$ cat src/rtl/neurocore_pkg.sv
// Constants and state encoding shared by the NeuralChip UART transmitter and receiver.
package neurocore_pkg;

    typedef enum logic [1:0] {
        IDLE,
        START,
        DATA,
        STOP
    } tx_state_t;

    localparam int UART_DATA_BITS  = 8;
    localparam int UART_FRAME_BITS = 10;

endpackage

$ cat src/rtl/tx_byte_fifo.sv
// First-word-fall-through byte FIFO between the result path and the UART serializer.
module tx_byte_fifo #(
    parameter int DEPTH = 4,
    parameter int WIDTH = 8
) (
    input  logic                     clk,
    input  logic                     rst,
    input  logic                     push,
    input  logic                     pop,
    input  logic [WIDTH-1:0]         din,
    output logic [WIDTH-1:0]         dout,
    output logic                     full,
    output logic                     empty,
    output logic [$clog2(DEPTH):0]   count
);

    localparam int AW = $clog2(DEPTH);

    logic [WIDTH-1:0] mem [DEPTH];
    logic [AW-1:0]    wr_ptr;
    logic [AW-1:0]    rd_ptr;
    logic             do_push;
    logic             do_pop;

    assign do_push = push && !full;
    assign do_pop  = pop && !empty;

    // Power-of-two depth lets the pointers wrap by plain overflow.
    always_ff @(posedge clk) begin
        if (rst) begin
            wr_ptr <= '0;
            rd_ptr <= '0;
            count  <= '0;
        end else begin
            if (do_push) wr_ptr <= wr_ptr + 1'b1;
            if (do_pop)  rd_ptr <= rd_ptr + 1'b1;
            case ({do_push, do_pop})
                2'b10:   count <= count + 1'b1;
                2'b01:   count <= count - 1'b1;
                default: count <= count;
            endcase
        end
    end

    always_ff @(posedge clk) begin
        if (do_push) mem[wr_ptr] <= din;
    end

    assign dout  = mem[rd_ptr];
    assign full  = (count == (AW+1)'(DEPTH));
    assign empty = (count == '0);

endmodule

$ cat src/rtl/uart_result_tx.sv
// 8N1 UART transmitter for matrix-multiply results, LSB first, fed through a small byte FIFO.
module uart_result_tx
    import neurocore_pkg::*;
#(
    parameter int CLKS_PER_BIT = 87,
    parameter int FIFO_DEPTH   = 4
) (
    input  logic       CLK,
    input  logic       RESET,
    input  logic [7:0] TX_DATA,
    input  logic       TX_VALID,
    output logic       TX_READY,
    output logic       TXD,
    output logic       TX_BUSY,
    output logic       TX_DONE
);

    localparam int CW = $clog2(FIFO_DEPTH) + 1;

    tx_state_t     state;
    tx_state_t     state_n;
    logic [15:0]   baud_cnt;
    logic [15:0]   baud_cnt_n;
    logic [2:0]    bit_idx;
    logic [2:0]    bit_idx_n;
    logic [7:0]    shift_reg;
    logic [7:0]    shift_reg_n;
    logic          line;
    logic          line_n;
    logic          done_pulse;
    logic          done_pulse_n;
    logic          busy;
    logic          busy_n;

    logic          push;
    logic          pop;
    logic [7:0]    fifo_dout;
    logic          fifo_full;
    logic          fifo_empty;
    logic [CW-1:0] fifo_count;
    logic [CW-1:0] count_n;
    logic          bit_last;
    logic          done_point;

    assign TX_READY = !fifo_full;
    assign push     = TX_VALID && TX_READY;

    tx_byte_fifo #(
        .DEPTH (FIFO_DEPTH),
        .WIDTH (8)
    ) u_fifo (
        .clk   (CLK),
        .rst   (RESET),
        .push  (push),
        .pop   (pop),
        .din   (TX_DATA),
        .dout  (fifo_dout),
        .full  (fifo_full),
        .empty (fifo_empty),
        .count (fifo_count)
    );

    assign bit_last   = (baud_cnt == 16'(CLKS_PER_BIT - 1));
    // TX_DONE is registered, so it is raised one cycle early to land in the last stop cycle.
    assign done_point = (baud_cnt == 16'(CLKS_PER_BIT - 2));

    always_comb begin
        state_n      = state;
        baud_cnt_n   = baud_cnt + 16'd1;
        bit_idx_n    = bit_idx;
        shift_reg_n  = shift_reg;
        line_n       = line;
        done_pulse_n = 1'b0;
        pop          = 1'b0;

        case (state)
            IDLE: begin
                baud_cnt_n = '0;
                line_n     = 1'b1;
                if (!fifo_empty) begin
                    pop         = 1'b1;
                    shift_reg_n = fifo_dout;
                    line_n      = 1'b0;
                    bit_idx_n   = '0;
                    state_n     = START;
                end
            end
            START: begin
                if (bit_last) begin
                    baud_cnt_n = '0;
                    bit_idx_n  = '0;
                    line_n     = shift_reg[0];
                    state_n    = DATA;
                end
            end
            DATA: begin
                if (bit_last) begin
                    baud_cnt_n = '0;
                    if (bit_idx == 3'(UART_DATA_BITS - 1)) begin
                        line_n  = 1'b1;
                        state_n = STOP;
                    end else begin
                        bit_idx_n = bit_idx + 3'd1;
                        line_n    = shift_reg[bit_idx + 3'd1];
                    end
                end
            end
            STOP: begin
                done_pulse_n = done_point;
                if (bit_last) begin
                    baud_cnt_n = '0;
                    // Chain straight into the next frame when more bytes are waiting.
                    if (!fifo_empty) begin
                        pop         = 1'b1;
                        shift_reg_n = fifo_dout;
                        line_n      = 1'b0;
                        bit_idx_n   = '0;
                        state_n     = START;
                    end else begin
                        line_n  = 1'b1;
                        state_n = IDLE;
                    end
                end
            end
            default: begin
                line_n  = 1'b1;
                state_n = IDLE;
            end
        endcase
    end

    always_comb begin
        count_n = fifo_count;
        if (push && !pop) count_n = fifo_count + 1'b1;
        if (pop && !push) count_n = fifo_count - 1'b1;
        busy_n = (state_n != IDLE) || (count_n != '0);
    end

    always_ff @(posedge CLK) begin
        if (RESET) begin
            state      <= IDLE;
            baud_cnt   <= '0;
            bit_idx    <= '0;
            line       <= 1'b1;
            done_pulse <= 1'b0;
            busy       <= 1'b0;
        end else begin
            state      <= state_n;
            baud_cnt   <= baud_cnt_n;
            bit_idx    <= bit_idx_n;
            line       <= line_n;
            done_pulse <= done_pulse_n;
            busy       <= busy_n;
        end
    end

    always_ff @(posedge CLK) begin
        shift_reg <= shift_reg_n;
    end

    assign TXD     = line;
    assign TX_DONE = done_pulse;
    assign TX_BUSY = busy;

endmodule

$ cat config.mk
export PLATFORM = asap7
export DESIGN_NAME = uart_result_tx
export DESIGN_NICKNAME = d
export VERILOG_FILES = /design/src/rtl/neurocore_pkg.sv /design/src/rtl/tx_byte_fifo.sv /design/src/rtl/uart_result_tx.sv
export SDC_FILE = /design/constraint.sdc
export NUM_CORES = 1
export LEC_CHECK = 0
export ABC_AREA = 1
export BUFFER_PORTS_ARGS = -buffer_cell BUFx2_ASAP7_75t_R
export CORE_MARGIN = 1
export CORE_UTILIZATION = 40
export CORNER = TC
export CTS_CLUSTER_DIAMETER = 20
export DETAILED_ROUTE_END_ITERATION = 16
export SYNTH_ARGS = -nofsm -noshare
export SYNTH_HDL_FRONTEND = slang
export SYNTH_SLANG_ARGS = --single-unit
$ cat constraint.sdc
# times in ps, capacitances in fF
create_clock -name CLK -period 500 [get_ports CLK]
set_clock_uncertainty 15 [all_clocks]
set_input_delay 75 -clock CLK [delete_from_list [all_inputs] [get_ports CLK]]
set_output_delay 75 -clock CLK [all_outputs]
set_load 3 [all_outputs]
### Yosys cells after proc, flatten, opt, wreduce, memory -nomap -nowiden

Memory sizes are Yosys's and may differ from the RTL's. A register that Yosys moved wholly into a read port is not among the register bits.
Cells that the tools add are included.

* memory bits (read-only): 0
* latch bits: 0
* output and inout bits: 4
* flip-flop bits (word level): 39
* bits in writable memories: 32
* memories: 1
* input bits: 11
* word-level logic and storage cells: 89

Memory list
* u_fifo.mem: words 4, bits a word 8, read ports 1, clocked after memory_dff 1, write ports 1, line tx_byte_fifo.sv:19 `logic [WIDTH-1:0] mem [DEPTH];`

* mux-type cells: 36
* eq/ne operators: 13
* multiply operators: 0
* magnitude comparators: 1
* $add $sub $neg: 6
* reductions and logical operators: 21
* divide/modulo/power cells: 0
* shifts and indexed selects: 0
* bitwise gates (word level): 1

Operators with widths (count)
* == test 16 x 7 -> 1 bit, second input constant: 2
* one-hot mux 16 bit (2 select lines): 1
* two-way mux 3 bit: 7
* adder 16 x 1 -> 16 bit, second input constant: 1
* two-way mux 16 bit: 1
* two-way mux 8 bit: 2
* one-hot mux 8 bit (2 select lines): 1
* two-way mux 2 bit: 7
* one-hot mux 3 bit (4 select lines): 1
* two-way mux 1 bit: 11
* inequality test 2 bit, second input constant: 4
* one-hot mux 2 bit (4 select lines): 1
* adder 3 x 1 -> 3 bit, second input constant: 2
* == test 2 bit, second input constant: 3
* == test 3 bit, second input constant: 2
* one-hot mux 3 bit (2 select lines): 1
* nonzero test 2 bit: 3
* logical AND 1 bit: 5
* adder 2 x 1 -> 2 bit, second input constant: 2
* == test 2 x 1 -> 1 bit, second input constant: 2
* logical NOT 1 bit: 4
* less-than comparator 3 x 4 -> 1 bit, second input constant: 1
* one-hot mux 1 bit (4 select lines): 1
* AND reduction 4 bit: 1
* 12 further kinds: 12

### Logic depth before layout (Yosys ltp)

Gate-level depths: netlist of the first run.

* depth after elaboration: 10
* mapped depth: 11
* depth with buffers taken out: 11

### By module

A second synthesis of the first run with hierarchy kept.

* cells, all modules: 432
* area total of the unflattened synthesis: 55.914 sq um

Modules (own cells, without submodules)
* uart_result_tx: cells an instance 228, times used 1, seq. area each 9.331 sq um, area each 28.708 sq um
* tx_byte_fifo: cells an instance 204, times used 1, seq. area each 11.956 sq um, area each 27.206 sq um

### Worst setup path after synthesis of the first run

Ideal clock, no wire load.

* path kind: reg2reg
* from: register baud_cnt[0]
* to: register u_fifo.count[1]
* clock period less this slack: 313.2 ps
* cell stages (with the launch flop): 12
* setup slack: 186.8 ps
* required time: 464.9 ps
* arrival time: 278.1 ps
* setup time: 20.1 ps
* path through: DFFHQNx1 > INVx4 > NOR2x2 > NAND2x2 > NOR2x2 > AOI21x1 > NOR2x2 > NAND2x2 > INVx2 > NAND2x1 > NAND2x1 > NOR2x2

* word-level cells in the longest chain between the ends: 6

Ends and longest elaborated chain
* from (decl): line uart_result_tx.sv:22 `logic [15:0] baud_cnt;`
* from (signal assigned): line uart_result_tx.sv:149 `baud_cnt <= baud_cnt_n;`
* == test 16 x 7 -> 1 bit (*): line uart_result_tx.sv:63 `assign bit_last = (baud_cnt == 16'(CLKS_PER_BIT - 1));`
* two-way mux 1 bit (*): line uart_result_tx.sv:110 `if (bit_last) begin`
* one-hot mux 1 bit (2 select lines) (*): line uart_result_tx.sv:76 `case (state)`
* logical AND 1 bit (*): line tx_byte_fifo.sv:26 `assign do_pop = pop && !empty;`
* == test 2 x 1 -> 1 bit / == test 2 bit (equally long branches): line tx_byte_fifo.sv:37 `case ({do_push, do_pop})`
* one-hot mux 3 bit (2 select lines) / nonzero test 2 bit (equally long branches)
* to (signal assigned): line tx_byte_fifo.sv:38 `2'b10: count <= count + 1'b1;`
* to (signal assigned): line tx_byte_fifo.sv:39 `2'b01: count <= count - 1'b1;`
* to (signal assigned): line tx_byte_fifo.sv:40 `default: count <= count;`
* to (decl): line tx_byte_fifo.sv:14 `output logic [$clog2(DEPTH):0] count`

Every way passes the cells marked *; elsewhere a longest branch is shown, timed or not.
A chain may end at the register's enable or synchronous reset.

### Worst setup path after layout of the first run

Ends and elaborated chain as after synthesis.

==> results of run 1 <==
power breakdown:
| group | leakage [nW] | switching [mW] | internal, mW |
|---|---|---|---|
| sequential | 16.4 | 0.0449 | 0.261 |
| clock | 2.31 | 0.0659 | 0.0574 |
| combinational | 27.6 | 0.125 | 0.114 |
| total | 46.3 | 0.235 | 0.432 |
cell families after synthesis:
logic type      share of synthesized area
compound gates                     0.1876
buf+inv                           0.07135
simple gates                       0.3257
flops                              0.3946
xor+xnor                          0.02081
worst paths after layout:
| path | endpoint | depth (start not counted) | start | slack, ps |
|---|---|---|---|---|
| setup / recovery | u_fifo.count[1] | 11 | baud_cnt[0] | 147 |
| setup reg to reg | u_fifo.count[1] | 11 | baud_cnt[0] | 147 |
| hold reg to reg | flip-flop | 1 | u_fifo.rd_ptr[1] | 44 |
| hold / removal | u_fifo.mem[3][2] | 2 | TX_DATA[2] | 19 |
stage by stage:
stage,setup slack (ps),area (um2),power (mW),utilization
2_1_floorplan,186.8,53.95,0.5353,-
3_3_place_gp,153.1,56.22,0.5524,0.4290
3_5_place_dp,146.9,56.22,0.5533,0.4290
4_1_cts,147.4,58.06,0.6737,0.4430
5_1_grt,131.4,58.06,0.6947,0.4430
6_report,147.0,58.06,0.6676,0.4430
area by class of cell:
type                            instances  share of cell area
Clock inverter                          4            0.006781
Multi-Input combinational cell        282              0.4962
Tap cell                               84             0.04219
Clock buffer                           12             0.02486
Timing Repair Buffer                   15             0.01909
Inverter                               56             0.04420
Sequential cell                        73              0.3666
cells in the mapped netlist:
| cell | instances | area, um2 |
|---|---|---|
| AND3x1 | 11 | 0.9623 |
| BUFx3 | 8 | 0.6998 |
| AND2x2 | 9 | 0.7873 |
| OA21x2 | 26 | 2.654 |
| NOR2x2 | 7 | 1.021 |
| AO32x1 | 8 | 0.9331 |
| AO221x1 | 1 | 0.1458 |
| AND4x1 | 2 | 0.2041 |
| NOR2x1 | 51 | 4.461 |
| AND5x1 | 1 | 0.1166 |
| AO21x1 | 37 | 3.237 |
| INVx3 | 1 | 0.07290 |
| AND2x4 | 2 | 0.2916 |
| NOR3x1 | 4 | 0.6415 |
| XNOR2x2 | 2 | 0.3208 |
| NAND3x1 | 12 | 1.925 |
| OR3x1 | 9 | 0.7873 |
| INVx4 | 1 | 0.08748 |
| NAND2x1 | 60 | 5.249 |
| BUFx2 | 4 | 0.2916 |
| OAI21x1 | 8 | 0.9331 |
| OR4x1 | 1 | 0.1021 |
| XOR2x2 | 5 | 0.8019 |
| DFFHQNx1 | 73 | 21.29 |
| AOI21x1 | 19 | 2.216 |
| INVx2 | 3 | 0.1750 |
| BUFx6f | 2 | 0.2916 |
| INVx1 | 51 | 2.231 |
| NAND2x2 | 7 | 1.021 |
worst max-delay path, delay by kind of cell, from the launching register on:
kind | cells | cell delay [ps]
buffers and inverters | 2 | 34
flip-flops | 1 | 78
AO/OA/AOI/OAI | 1 | 34
AND/OR/NAND/NOR | 8 | 177
metal layers:
metal,GRT usage,part of all wire,vias to the layer above
M7,0,0,-
M1,-,-,1394
M4,0.02493,0.052,15
M2,0.1326,0.45,1722
M5,0.01828,0.019,0
M3,0.1090,0.47,75
M6,0,0,0
==> qor.txt, run 1 <==
Fin. Hold Viols -> 0
Clock latency at the later pin of the worst-skew pair -> 65 ps
Root buffer cell -> BUFx4
Vias in the first global route -> 3,144
Kind of critical path -> flip-flop to flip-flop
Clock transition at path regs -> 25 ps
Placer Congestion -> 0.5205
Most frequent standard cell in the layout excluding fill and tap cells -> DFFHQNx1
Count of non-filler cells in the finished layout -> 526
Critical path required time -> 537 ps
Library cell appearing most often on the critical path -> NOR2x2
Total negative slack for setup checks -> 0 ps
Post-route DRC -> 0
DR iter-0 viols -> 41
DIE WIDTH -> 13.61 um
Type of element capturing the critical path -> flip-flop
PostCTS Resize Cnt -> 0
Final setup violating endpoints -> 0
Post-Place Cells -> 510
Synth warn -> 1
Flip-flop count of the largest register, all copies and words added -> 32
Std-Cell Core Area -> 131.0 um2
Number of slew-limit violations in the final report -> 0
Row Count -> 42
Global route overflow -> 0
Wire per inst -> 1.513 um
Die ar. -> 185.3 um2
Number of nets produced by synthesis -> 436
Post-detailed-routing wire length -> 796 um
Maximum clock path buffer count -> 2
Run status -> finished, final reports clean
Post-detail-place hpwl -> 574.3 um
Worst-path cell chain -> INVx4 > NOR2x2 > NAND2x2 > NOR2x2 > AOI21x1 > NOR2x2 > NAND2x2 > INVx2 > NAND2x1 > NAND2x1 > NOR2x2
Worst IR drop on VDD -> 0.002446 V
Area added between synthesis and finish -> 7.622%
Inserted Clock Buffers -> 9
Clock sink count -> 73
MaxCap Viol Count -> 0
Actual transition at the worst max-transition pin -> 151.8 ps
Number of H-tree branching levels -> 3
I/O pin total -> 15
Commonest cells after routing, fill and taps aside -> 73 x DFFHQNx1, 60 x NAND2x1, 51 x INVx1, 51 x NOR2x1, 37 x AO21x1
Share of cells above drive strength 1 -> 0.2127
Setup Buffers After CTS -> 0
DR pass1 iterations -> 3
Wire length on M4 -> 41 um
Upper clock frequency limit -> 2.833 GHz
Wire length of the first global-routing pass -> 1368 um
Total routing resource utilization after global routing -> 0.05800
Mapped Avg Cell Area -> 0.1269 um2
Vertical extent of the die -> 13.61 um
Part of the Yosys area used for sequential elements -> 0.3946
Largest net degree at the start of global routing -> 21
CTS tree -> built
Highest fanout seen on the critical path -> 19
IO buf count -> 14
Sequential standard cell area -> 21.29 um2
Net count reported at finish -> 448
Detail Route M3 WL -> 375 um
Number of synthesized register bits -> 73
CP max stage delay -> 78 ps
Combined area of the multi-input logic cells -> 28.81 um2
Reported leakage power -> 46.33 nW
Antenna violation net count after detailed routing -> 0
Power density over cell area -> 11,500 mW/mm2
CP Data Arrival Time -> 390 ps
Number of vias after detailed routing -> 3,206
Final Critical Period -> 353.0 ps
Initial core utilization -> 0.4117
Max stage delay cell, worst path -> DFFHQNx1
Type of the worst min-delay path -> input pin to flip-flop
Distinct cells, synth -> 29
Cell count after synthesis -> 425
WL M2 -> 362 um
Hold-fix buffer count after cts -> 0
Tightest slew margin relative to the limit -> 0.5256
Drt via density -> 6.095
Cell area after synthesis -> 53.95 um2
Number of fill cells in the layout -> 665
Share of the cycle needed by the critical path after routing -> 0.7060
Setup repair after global routing missed its margin -> false
Post-Route Hold Slack -> 18.51 ps
Count of antenna diodes in the layout -> 0
Kind of start point of the critical path -> flip-flop
Note: power is estimated with default switching activity, not from simulation.
==> inputs of run 2 (changes only) <==
==> constraint.sdc (replaced) <==
# times in ps, capacitances in fF
create_clock -name CLK -period 330 [get_ports CLK]
set_clock_uncertainty 15 [all_clocks]
set_input_delay 49.5 -clock CLK [delete_from_list [all_inputs] [get_ports CLK]]
set_output_delay 49.5 -clock CLK [all_outputs]
set_load 3 [all_outputs]
==> run 2 against run 1 <==
Against the previous run: final cell count rose by 3.2%; critical path depth fell by 2; core utilization rose by 1.1 points; critical path type unchanged; critical endpoint is now shift_reg[7].
==> qor.txt, run 2 (synthesis results as in run 1) <==
Clock latency at the later pin of the worst-skew pair -> 63 ps (about the same)
Net count reported at finish -> 466 (+4.0%)
Final Critical Period -> 311.1 ps (-41.87 ps)
Placer Congestion -> 0.5146 (-1.1%)
Kind of start point of the critical path -> flip-flop
Part of the power in the clock network -> 0.181 (-0.004)
Tightest slew margin relative to the limit -> 0.7310 (+0.2054)
Sw Share -> 0.3411 (-0.01154)
Internal Power -> 0.6762 mW (+56%)
Root buffer cell -> BUFx4
CP Data Arrival Time -> 347 ps (-42 ps)
Total negative slack for setup checks -> 0 ps (unchanged)
Share of cells above drive strength 1 -> 0.2418 (+0.02916)
Combinational power share -> 0.376 (+0.019)
Flop pwr share -> 0.443 (-0.015)
Family of cells with the greatest summed delay on the critical path -> simple AND/OR/NAND/NOR gates
DR pass1 iterations -> 3 (unchanged)
Number of H-tree branching levels -> 3 (unchanged)
Inserted Clock Buffers -> 9 (unchanged)
Largest net degree at the start of global routing -> 24 (+14%)
DR iter-0 viols -> 35 (-15%)
Share of the cycle needed by the critical path after routing -> 0.9428 (+0.2368)
CTS tree -> built
Final setup violating endpoints -> 0 (unchanged)
Post-detailed-routing wire length -> 812 um (+2.0%)
Worst IR drop on VDD -> 0.004650 V (+90%)
Commonest cells after routing, fill and taps aside -> 73 x DFFHQNx1, 60 x NAND2x1, 51 x INVx1, 51 x NOR2x1, 37 x AO21x1
Actual transition at the worst max-transition pin -> 86.09 ps (-65.73 ps)
Wire length of the first global-routing pass -> 1406 um (+2.8%)
Number of fill cells in the layout -> 681 (+2.4%)
PostCTS Resize Cnt -> 0 (unchanged)
Flip-flop count of the largest register, all copies and words added -> 32 (unchanged)
Most frequent standard cell in the layout excluding fill and tap cells -> DFFHQNx1
Fin. Hold Viols -> 0 (unchanged)
Post-route DRC -> 0 (unchanged)
Clock sink count -> 73 (unchanged)
Die ar. -> 185.3 um2 (unchanged)
Setup repair after global routing missed its margin -> false
Final design area excluding fillers -> 59.47 um2 (+2.4%)
IO buf count -> 14 (unchanged)
Highest fanout seen on the critical path -> 16 (-3)
Count of antenna diodes in the layout -> 0 (unchanged)
Worst-path cell chain -> INVx4 > NOR2x2 > NAND2x2 > NOR2x2 > AOI21x1 > NOR2x2 > BUFx3 > NOR2x1 > AO21x1
Vertical extent of the die -> 13.61 um (unchanged)
Switching power of the nets -> 0.3500 mW (+49%)
CP max stage delay -> 77 ps (about the same)
Placement Cell Area -> 57.01 um2 (+1.4%)
Max stage delay cell, worst path -> DFFHQNx1
Power density over cell area -> 17,260 mW/mm2 (+50%)
Library cell appearing most often on the critical path -> NOR2x2
Type of element capturing the critical path -> flip-flop
Area added between synthesis and finish -> 10.24%
Std-Cell Core Area -> 131.0 um2 (unchanged)
Kind of critical path -> flip-flop to flip-flop
Run status -> finished, final reports clean
Total routing resource utilization after global routing -> 0.06018 (+0.002178)
DIE WIDTH -> 13.61 um (unchanged)
Type of the worst min-delay path -> input pin to flip-flop
Row Count -> 42 (unchanged)
Critical path required time -> 366 ps (-170 ps)
Clock transition at path regs -> 23 ps (-2 ps)
Global route overflow -> 0 (unchanged)
Number of vias after detailed routing -> 3,328 (+3.8%)
Post-detail-place hpwl -> 579.6 um (+0.92%)
Maximum clock path buffer count -> 2 (unchanged)
Reported leakage power -> 48.34 nW (+4.3%)
Drt via density -> 6.129 (+0.56%)
I/O pin total -> 15 (unchanged)
Antenna violation net count after detailed routing -> 0 (unchanged)
MaxCap Viol Count -> 0 (unchanged)
Upper clock frequency limit -> 3.214 GHz (+13%)
Number of slew-limit violations in the final report -> 0 (unchanged)
Wire per inst -> 1.495 um (-1.2%)
Vias in the first global route -> 3,205 (+1.9%)
Initial core utilization -> 0.4117 (unchanged)
Worst path bufs/invs -> 2 (unchanged)
Post-Route Hold Slack -> 9.116 ps (-9.391 ps)
run 2: stage by stage:
step / utilization / instances / worst slack, ps / power [mW]
3_3_place_gp: 0.4350 / 519 / 23.11 / 0.8476
4_1_cts: 0.4538 / 543 / 19.51 / 1.033
2_1_floorplan: - / 425 / 16.82 / 0.8110
6_report: 0.4538 / 543 / 18.88 / 1.026
5_1_grt: 0.4538 / 543 / 7.547 / 1.067
3_5_place_dp: 0.4350 / 519 / 19.22 / 0.8511
run 2: path summary, 6_finish.rpt:
kind | from | end | slack (ps) | cells past startpoint
hold / removal | TX_VALID | u_fifo.wr_ptr[0] | 9 | 3
setup / recovery | baud_cnt[0] | shift_reg[7] | 19 | 9
hold reg to reg | u_fifo.rd_ptr[1] | flip-flop | 42 | 1
setup reg to reg | baud_cnt[0] | shift_reg[7] | 19 | 9
run 2: layout make-up:
cell class / instances / area (um2) / area share
clock buffers: 14 / 1.735 / 0.02917
clock inverters: 1 / 0.07290 / 0.001226
inverters: 56 / 2.566 / 0.04315
multi-input cells: 282 / 28.81 / 0.4844
flip-flops and latches: 73 / 21.29 / 0.3579
well taps: 84 / 2.449 / 0.04119
repair buffers: 33 / 2.552 / 0.04290
run 2: worst reg2reg max path, delay by kind of cell, from the launching register on:
family | cells | stage delay (ps)
flip-flops | 1 | 77
AND/OR/NAND/NOR | 5 | 96
buffers and inverters | 2 | 59
AO/OA/AOI/OAI | 2 | 52
run 2: power groups by stage:
stage,combinational (mW),clock [mW],sequential (mW)
after floorplan,0.349,0,0.462
after global placement,0.380,0,0.467
after detailed placement,0.385,0,0.467
after CTS,0.388,0.190,0.455
after global routing,0.407,0.200,0.460
final,0.386,0.186,0.455
run 2: what timing repair did:
action                                  CTS  global route
setup buffers                             0             0
hold buffers                              9             0
endpoints found under the setup margin    0             0
endpoints found under the hold margin    33             0
run 2: layer usage:
| layer | global-route usage | routed length, um |
|---|---|---|
| M2 | 0.1339 | 367 |
| M3 | 0.1161 | 383 |
| M4 | 0.02865 | 47 |
| M5 | 0.01622 | 13 |
| M6 | 0 | 0 |
| M7 | 0 | 0 |
==> inputs of run 3 (changes only) <==
==> constraint.sdc (replaced) <==
# times in ps, capacitances in fF
create_clock -name CLK -period 382 [get_ports CLK]
set_clock_uncertainty 15 [all_clocks]
set_input_delay 57.3 -clock CLK [delete_from_list [all_inputs] [get_ports CLK]]
set_output_delay 57.3 -clock CLK [all_outputs]
set_load 3 [all_outputs]
==> run 3 against run 2 <==
Against the previous run: largest cell class unchanged; global-route usage decreased by 0.086 points; via count about the same; non-clock buffer count decreased by 4; first-iteration DRC count decreased by 5.7%.
==> qor.txt, run 3 (synthesis results as in run 1) <==
Run status -> finished, final reports clean
Power density over cell area -> 15,580 mW/mm2 (-9.7%)
Wire length of the first global-routing pass -> 1382 um (-1.7%)
Hold-critical path depth -> 2 (-1)
Kind of critical path -> flip-flop to flip-flop
Sw Share -> 0.3328 (-0.008231)
Most frequent standard cell in the layout excluding fill and tap cells -> DFFHQNx1
I/O pin total -> 15 (unchanged)
Worst IR drop on VDD -> 0.003597 V (-23%)
Global route overflow -> 0 (unchanged)
Kind of start point of the critical path -> flip-flop
Internal Power -> 0.6223 mW (-8.0%)
PostCTS Resize Cnt -> 0 (unchanged)
Vertical extent of the die -> 13.61 um (unchanged)
Reported leakage power -> 48.98 nW (+1.3%)
Library cell appearing most often on the critical path -> NOR2x2
Setup crit start -> baud_cnt[0]
Final design area excluding fillers -> 59.87 um2 (+0.66%)
Number of H-tree branching levels -> 3 (unchanged)
Tightest slew margin relative to the limit -> 0.7170 (-0.01399)
End point of the critical path -> u_fifo.rd_ptr[0]
Slack of the worst reg-to-reg path -> 55 ps (+36 ps)
Flop pwr share -> 0.422 (-0.021)
Die ar. -> 185.3 um2 (unchanged)
Flip-flop count of the largest register, all copies and words added -> 32 (unchanged)
Post-detailed-routing wire length -> 805 um (-0.86%)
CTS tree -> built
Initial core utilization -> 0.4117 (unchanged)
DR pass1 iterations -> 3 (unchanged)
Clock latency at the later pin of the worst-skew pair -> 65 ps (+2 ps)
IO buf count -> 14 (unchanged)
Placer Congestion -> 0.5347 (+3.9%)
Post-route DRC -> 0 (unchanged)
Final Critical Period -> 327.3 ps (+16.14 ps)
Worst path bufs/invs -> 2 (unchanged)
Number of vias after detailed routing -> 3,331 (+0.090%)
Commonest cells after routing, fill and taps aside -> 73 x DFFHQNx1, 60 x NAND2x1, 51 x INVx1, 51 x NOR2x1, 37 x AO21x1
Critical register-to-register path endpoint -> u_fifo.rd_ptr[0]
Total negative slack for setup checks -> 0 ps (unchanged)
DR iter-0 viols -> 33 (-5.7%)
Drt via density -> 6.169 (+0.65%)
Switching power of the nets -> 0.3105 mW (-11%)
Worst reg2reg startpoint -> baud_cnt[0]
Area added between synthesis and finish -> 10.97%
Net count reported at finish -> 462 (-0.86%)
Number of slew-limit violations in the final report -> 0 (unchanged)
Final setup violating endpoints -> 0 (unchanged)
Share of the cycle needed by the critical path after routing -> 0.8567 (-0.08609)
CP Data Arrival Time -> 365 ps (+17 ps)
Clock sink count -> 73 (unchanged)
Root buffer cell -> BUFx4
Maximum clock path buffer count -> 2 (unchanged)
Length in cells of the worst reg-to-reg path -> 9 (unchanged)
MaxCap Viol Count -> 0 (unchanged)
Vias in the first global route -> 3,149 (-1.7%)
Worst-path cell chain -> INVx4 > NOR2x2 > NAND2x2 > NOR2x2 > AOI21x1 > NOR2x2 > BUFx3 > XOR2x2 > NOR2x1
Share of cells above drive strength 1 -> 0.2368 (-0.004988)
Setup Buffers After CTS -> 0 (unchanged)
Combinational power share -> 0.352 (-0.024)
Total routing resource utilization after global routing -> 0.05932 (-0.0008618)
Fin. Hold Viols -> 0 (unchanged)
Inserted Clock Buffers -> 9 (unchanged)
Upper clock frequency limit -> 3.056 GHz (-4.9%)
Count of antenna diodes in the layout -> 0 (unchanged)
Max stage delay cell, worst path -> DFFHQNx1
Total stage count of the critical path -> 9 (unchanged)
Actual transition at the worst max-transition pin -> 90.57 ps (+4.478 ps)
Row Count -> 42 (unchanged)
Family of cells with the greatest summed delay on the critical path -> simple AND/OR/NAND/NOR gates
Critical path required time -> 419 ps (+53 ps)
Std-Cell Core Area -> 131.0 um2 (unchanged)
Part of the power in the clock network -> 0.226 (+0.045)
Largest net degree at the start of global routing -> 21 (-13%)
Post-detail-place hpwl -> 584.7 um (+0.88%)
Highest fanout seen on the critical path -> 17 (+1)
Type of element capturing the critical path -> flip-flop
DIE WIDTH -> 13.61 um (unchanged)
Setup repair after global routing missed its margin -> false
CP max stage delay -> 78 ps (about the same)
Clock transition at path regs -> 25 ps (+3 ps)
Antenna violation net count after detailed routing -> 0 (unchanged)
Type of the worst min-delay path -> input pin to flip-flop
Wire per inst -> 1.491 um (-0.31%)
Placement Cell Area -> 56.75 um2 (-0.46%)
[run 3: cell count changes in the layout (fill, tap and decap cells not counted), sizes merged]
cell,change
BUF,-4
INV,+1
[run 3: area by class of cell]
| cell class | count | area [um2] |
|---|---|---|
| Fill cell | 658 | 71.18 |
| Multi-Input combinational cell | 282 | 28.81 |
| Sequential cell | 73 | 21.29 |
| Inverter | 56 | 2.566 |
| Tap cell | 84 | 2.449 |
| Clock buffer | 14 | 2.318 |
| Timing Repair Buffer | 29 | 2.216 |
| Clock inverter | 2 | 0.2187 |
[run 3: worst reg2reg max path, delay by kind of cell (launching register included)]
family / cells / stage delay (ps)
xor+xnor: 1 / 41
buf+inv: 2 / 60
compound gates: 1 / 35
flops: 1 / 78
simple gates: 5 / 88
[run 3: routing by layer]
layer	routed length [um]	GRT usage	part of all wire
M2	357	0.1306	0.44
M3	383	0.1139	0.48
M4	45	0.02668	0.056
M5	17	0.01988	0.021
M6	0	0	0
M7	0	0	0
[run 3: worst min path at each step]
| stage | slack (ps) | to | start |
|---|---|---|---|
| 2_1_floorplan | 42 | flip-flop | u_fifo.rd_ptr[1] |
| 3_3_place_gp | 43 | u_fifo.rd_ptr[1] | u_fifo.rd_ptr[1] |
| 3_5_place_dp | 44 | flip-flop | u_fifo.rd_ptr[1] |
| 4_1_cts | 0.3 | u_fifo.mem[3][5] | TX_DATA[5] |
| 5_1_grt | 5 | bit_idx[2] | RESET |
| 6_report | 10 | TX_BUSY | RESET |
[run 3: power groups by stage]
stage / clock, mW / combinational (mW) / sequential [mW]
after floorplan: 0 / 0.302 / 0.399
after global placement: 0 / 0.326 / 0.405
after detailed placement: 0 / 0.328 / 0.404
after CTS: 0.215 / 0.331 / 0.395
after global routing: 0.221 / 0.348 / 0.399
final: 0.211 / 0.328 / 0.394
[run 3: through the flow]
stage | setup slack, ps | util | std cells | hold slack [ps] | power, mW
finish | 54.74 | 0.4568 | 540 | 9.581 | 0.9328
global route | 46.72 | 0.4568 | 540 | 5.201 | 0.9681
CTS | 55.60 | 0.4563 | 539 | 0.3467 | 0.9402
detailed placement | 54.67 | 0.4330 | 516 | 44.30 | 0.7326
global placement | 58.16 | 0.4330 | 516 | 43.34 | 0.7311
floorplan | 68.82 | - | 425 | 42.16 | 0.7006
[run 3: timing repair]
item | in CTS | in global routing
hold endpoints to repair | 18 | 4
hold buffers | 7 | 1
endpoints found under the setup margin | 0 | 0
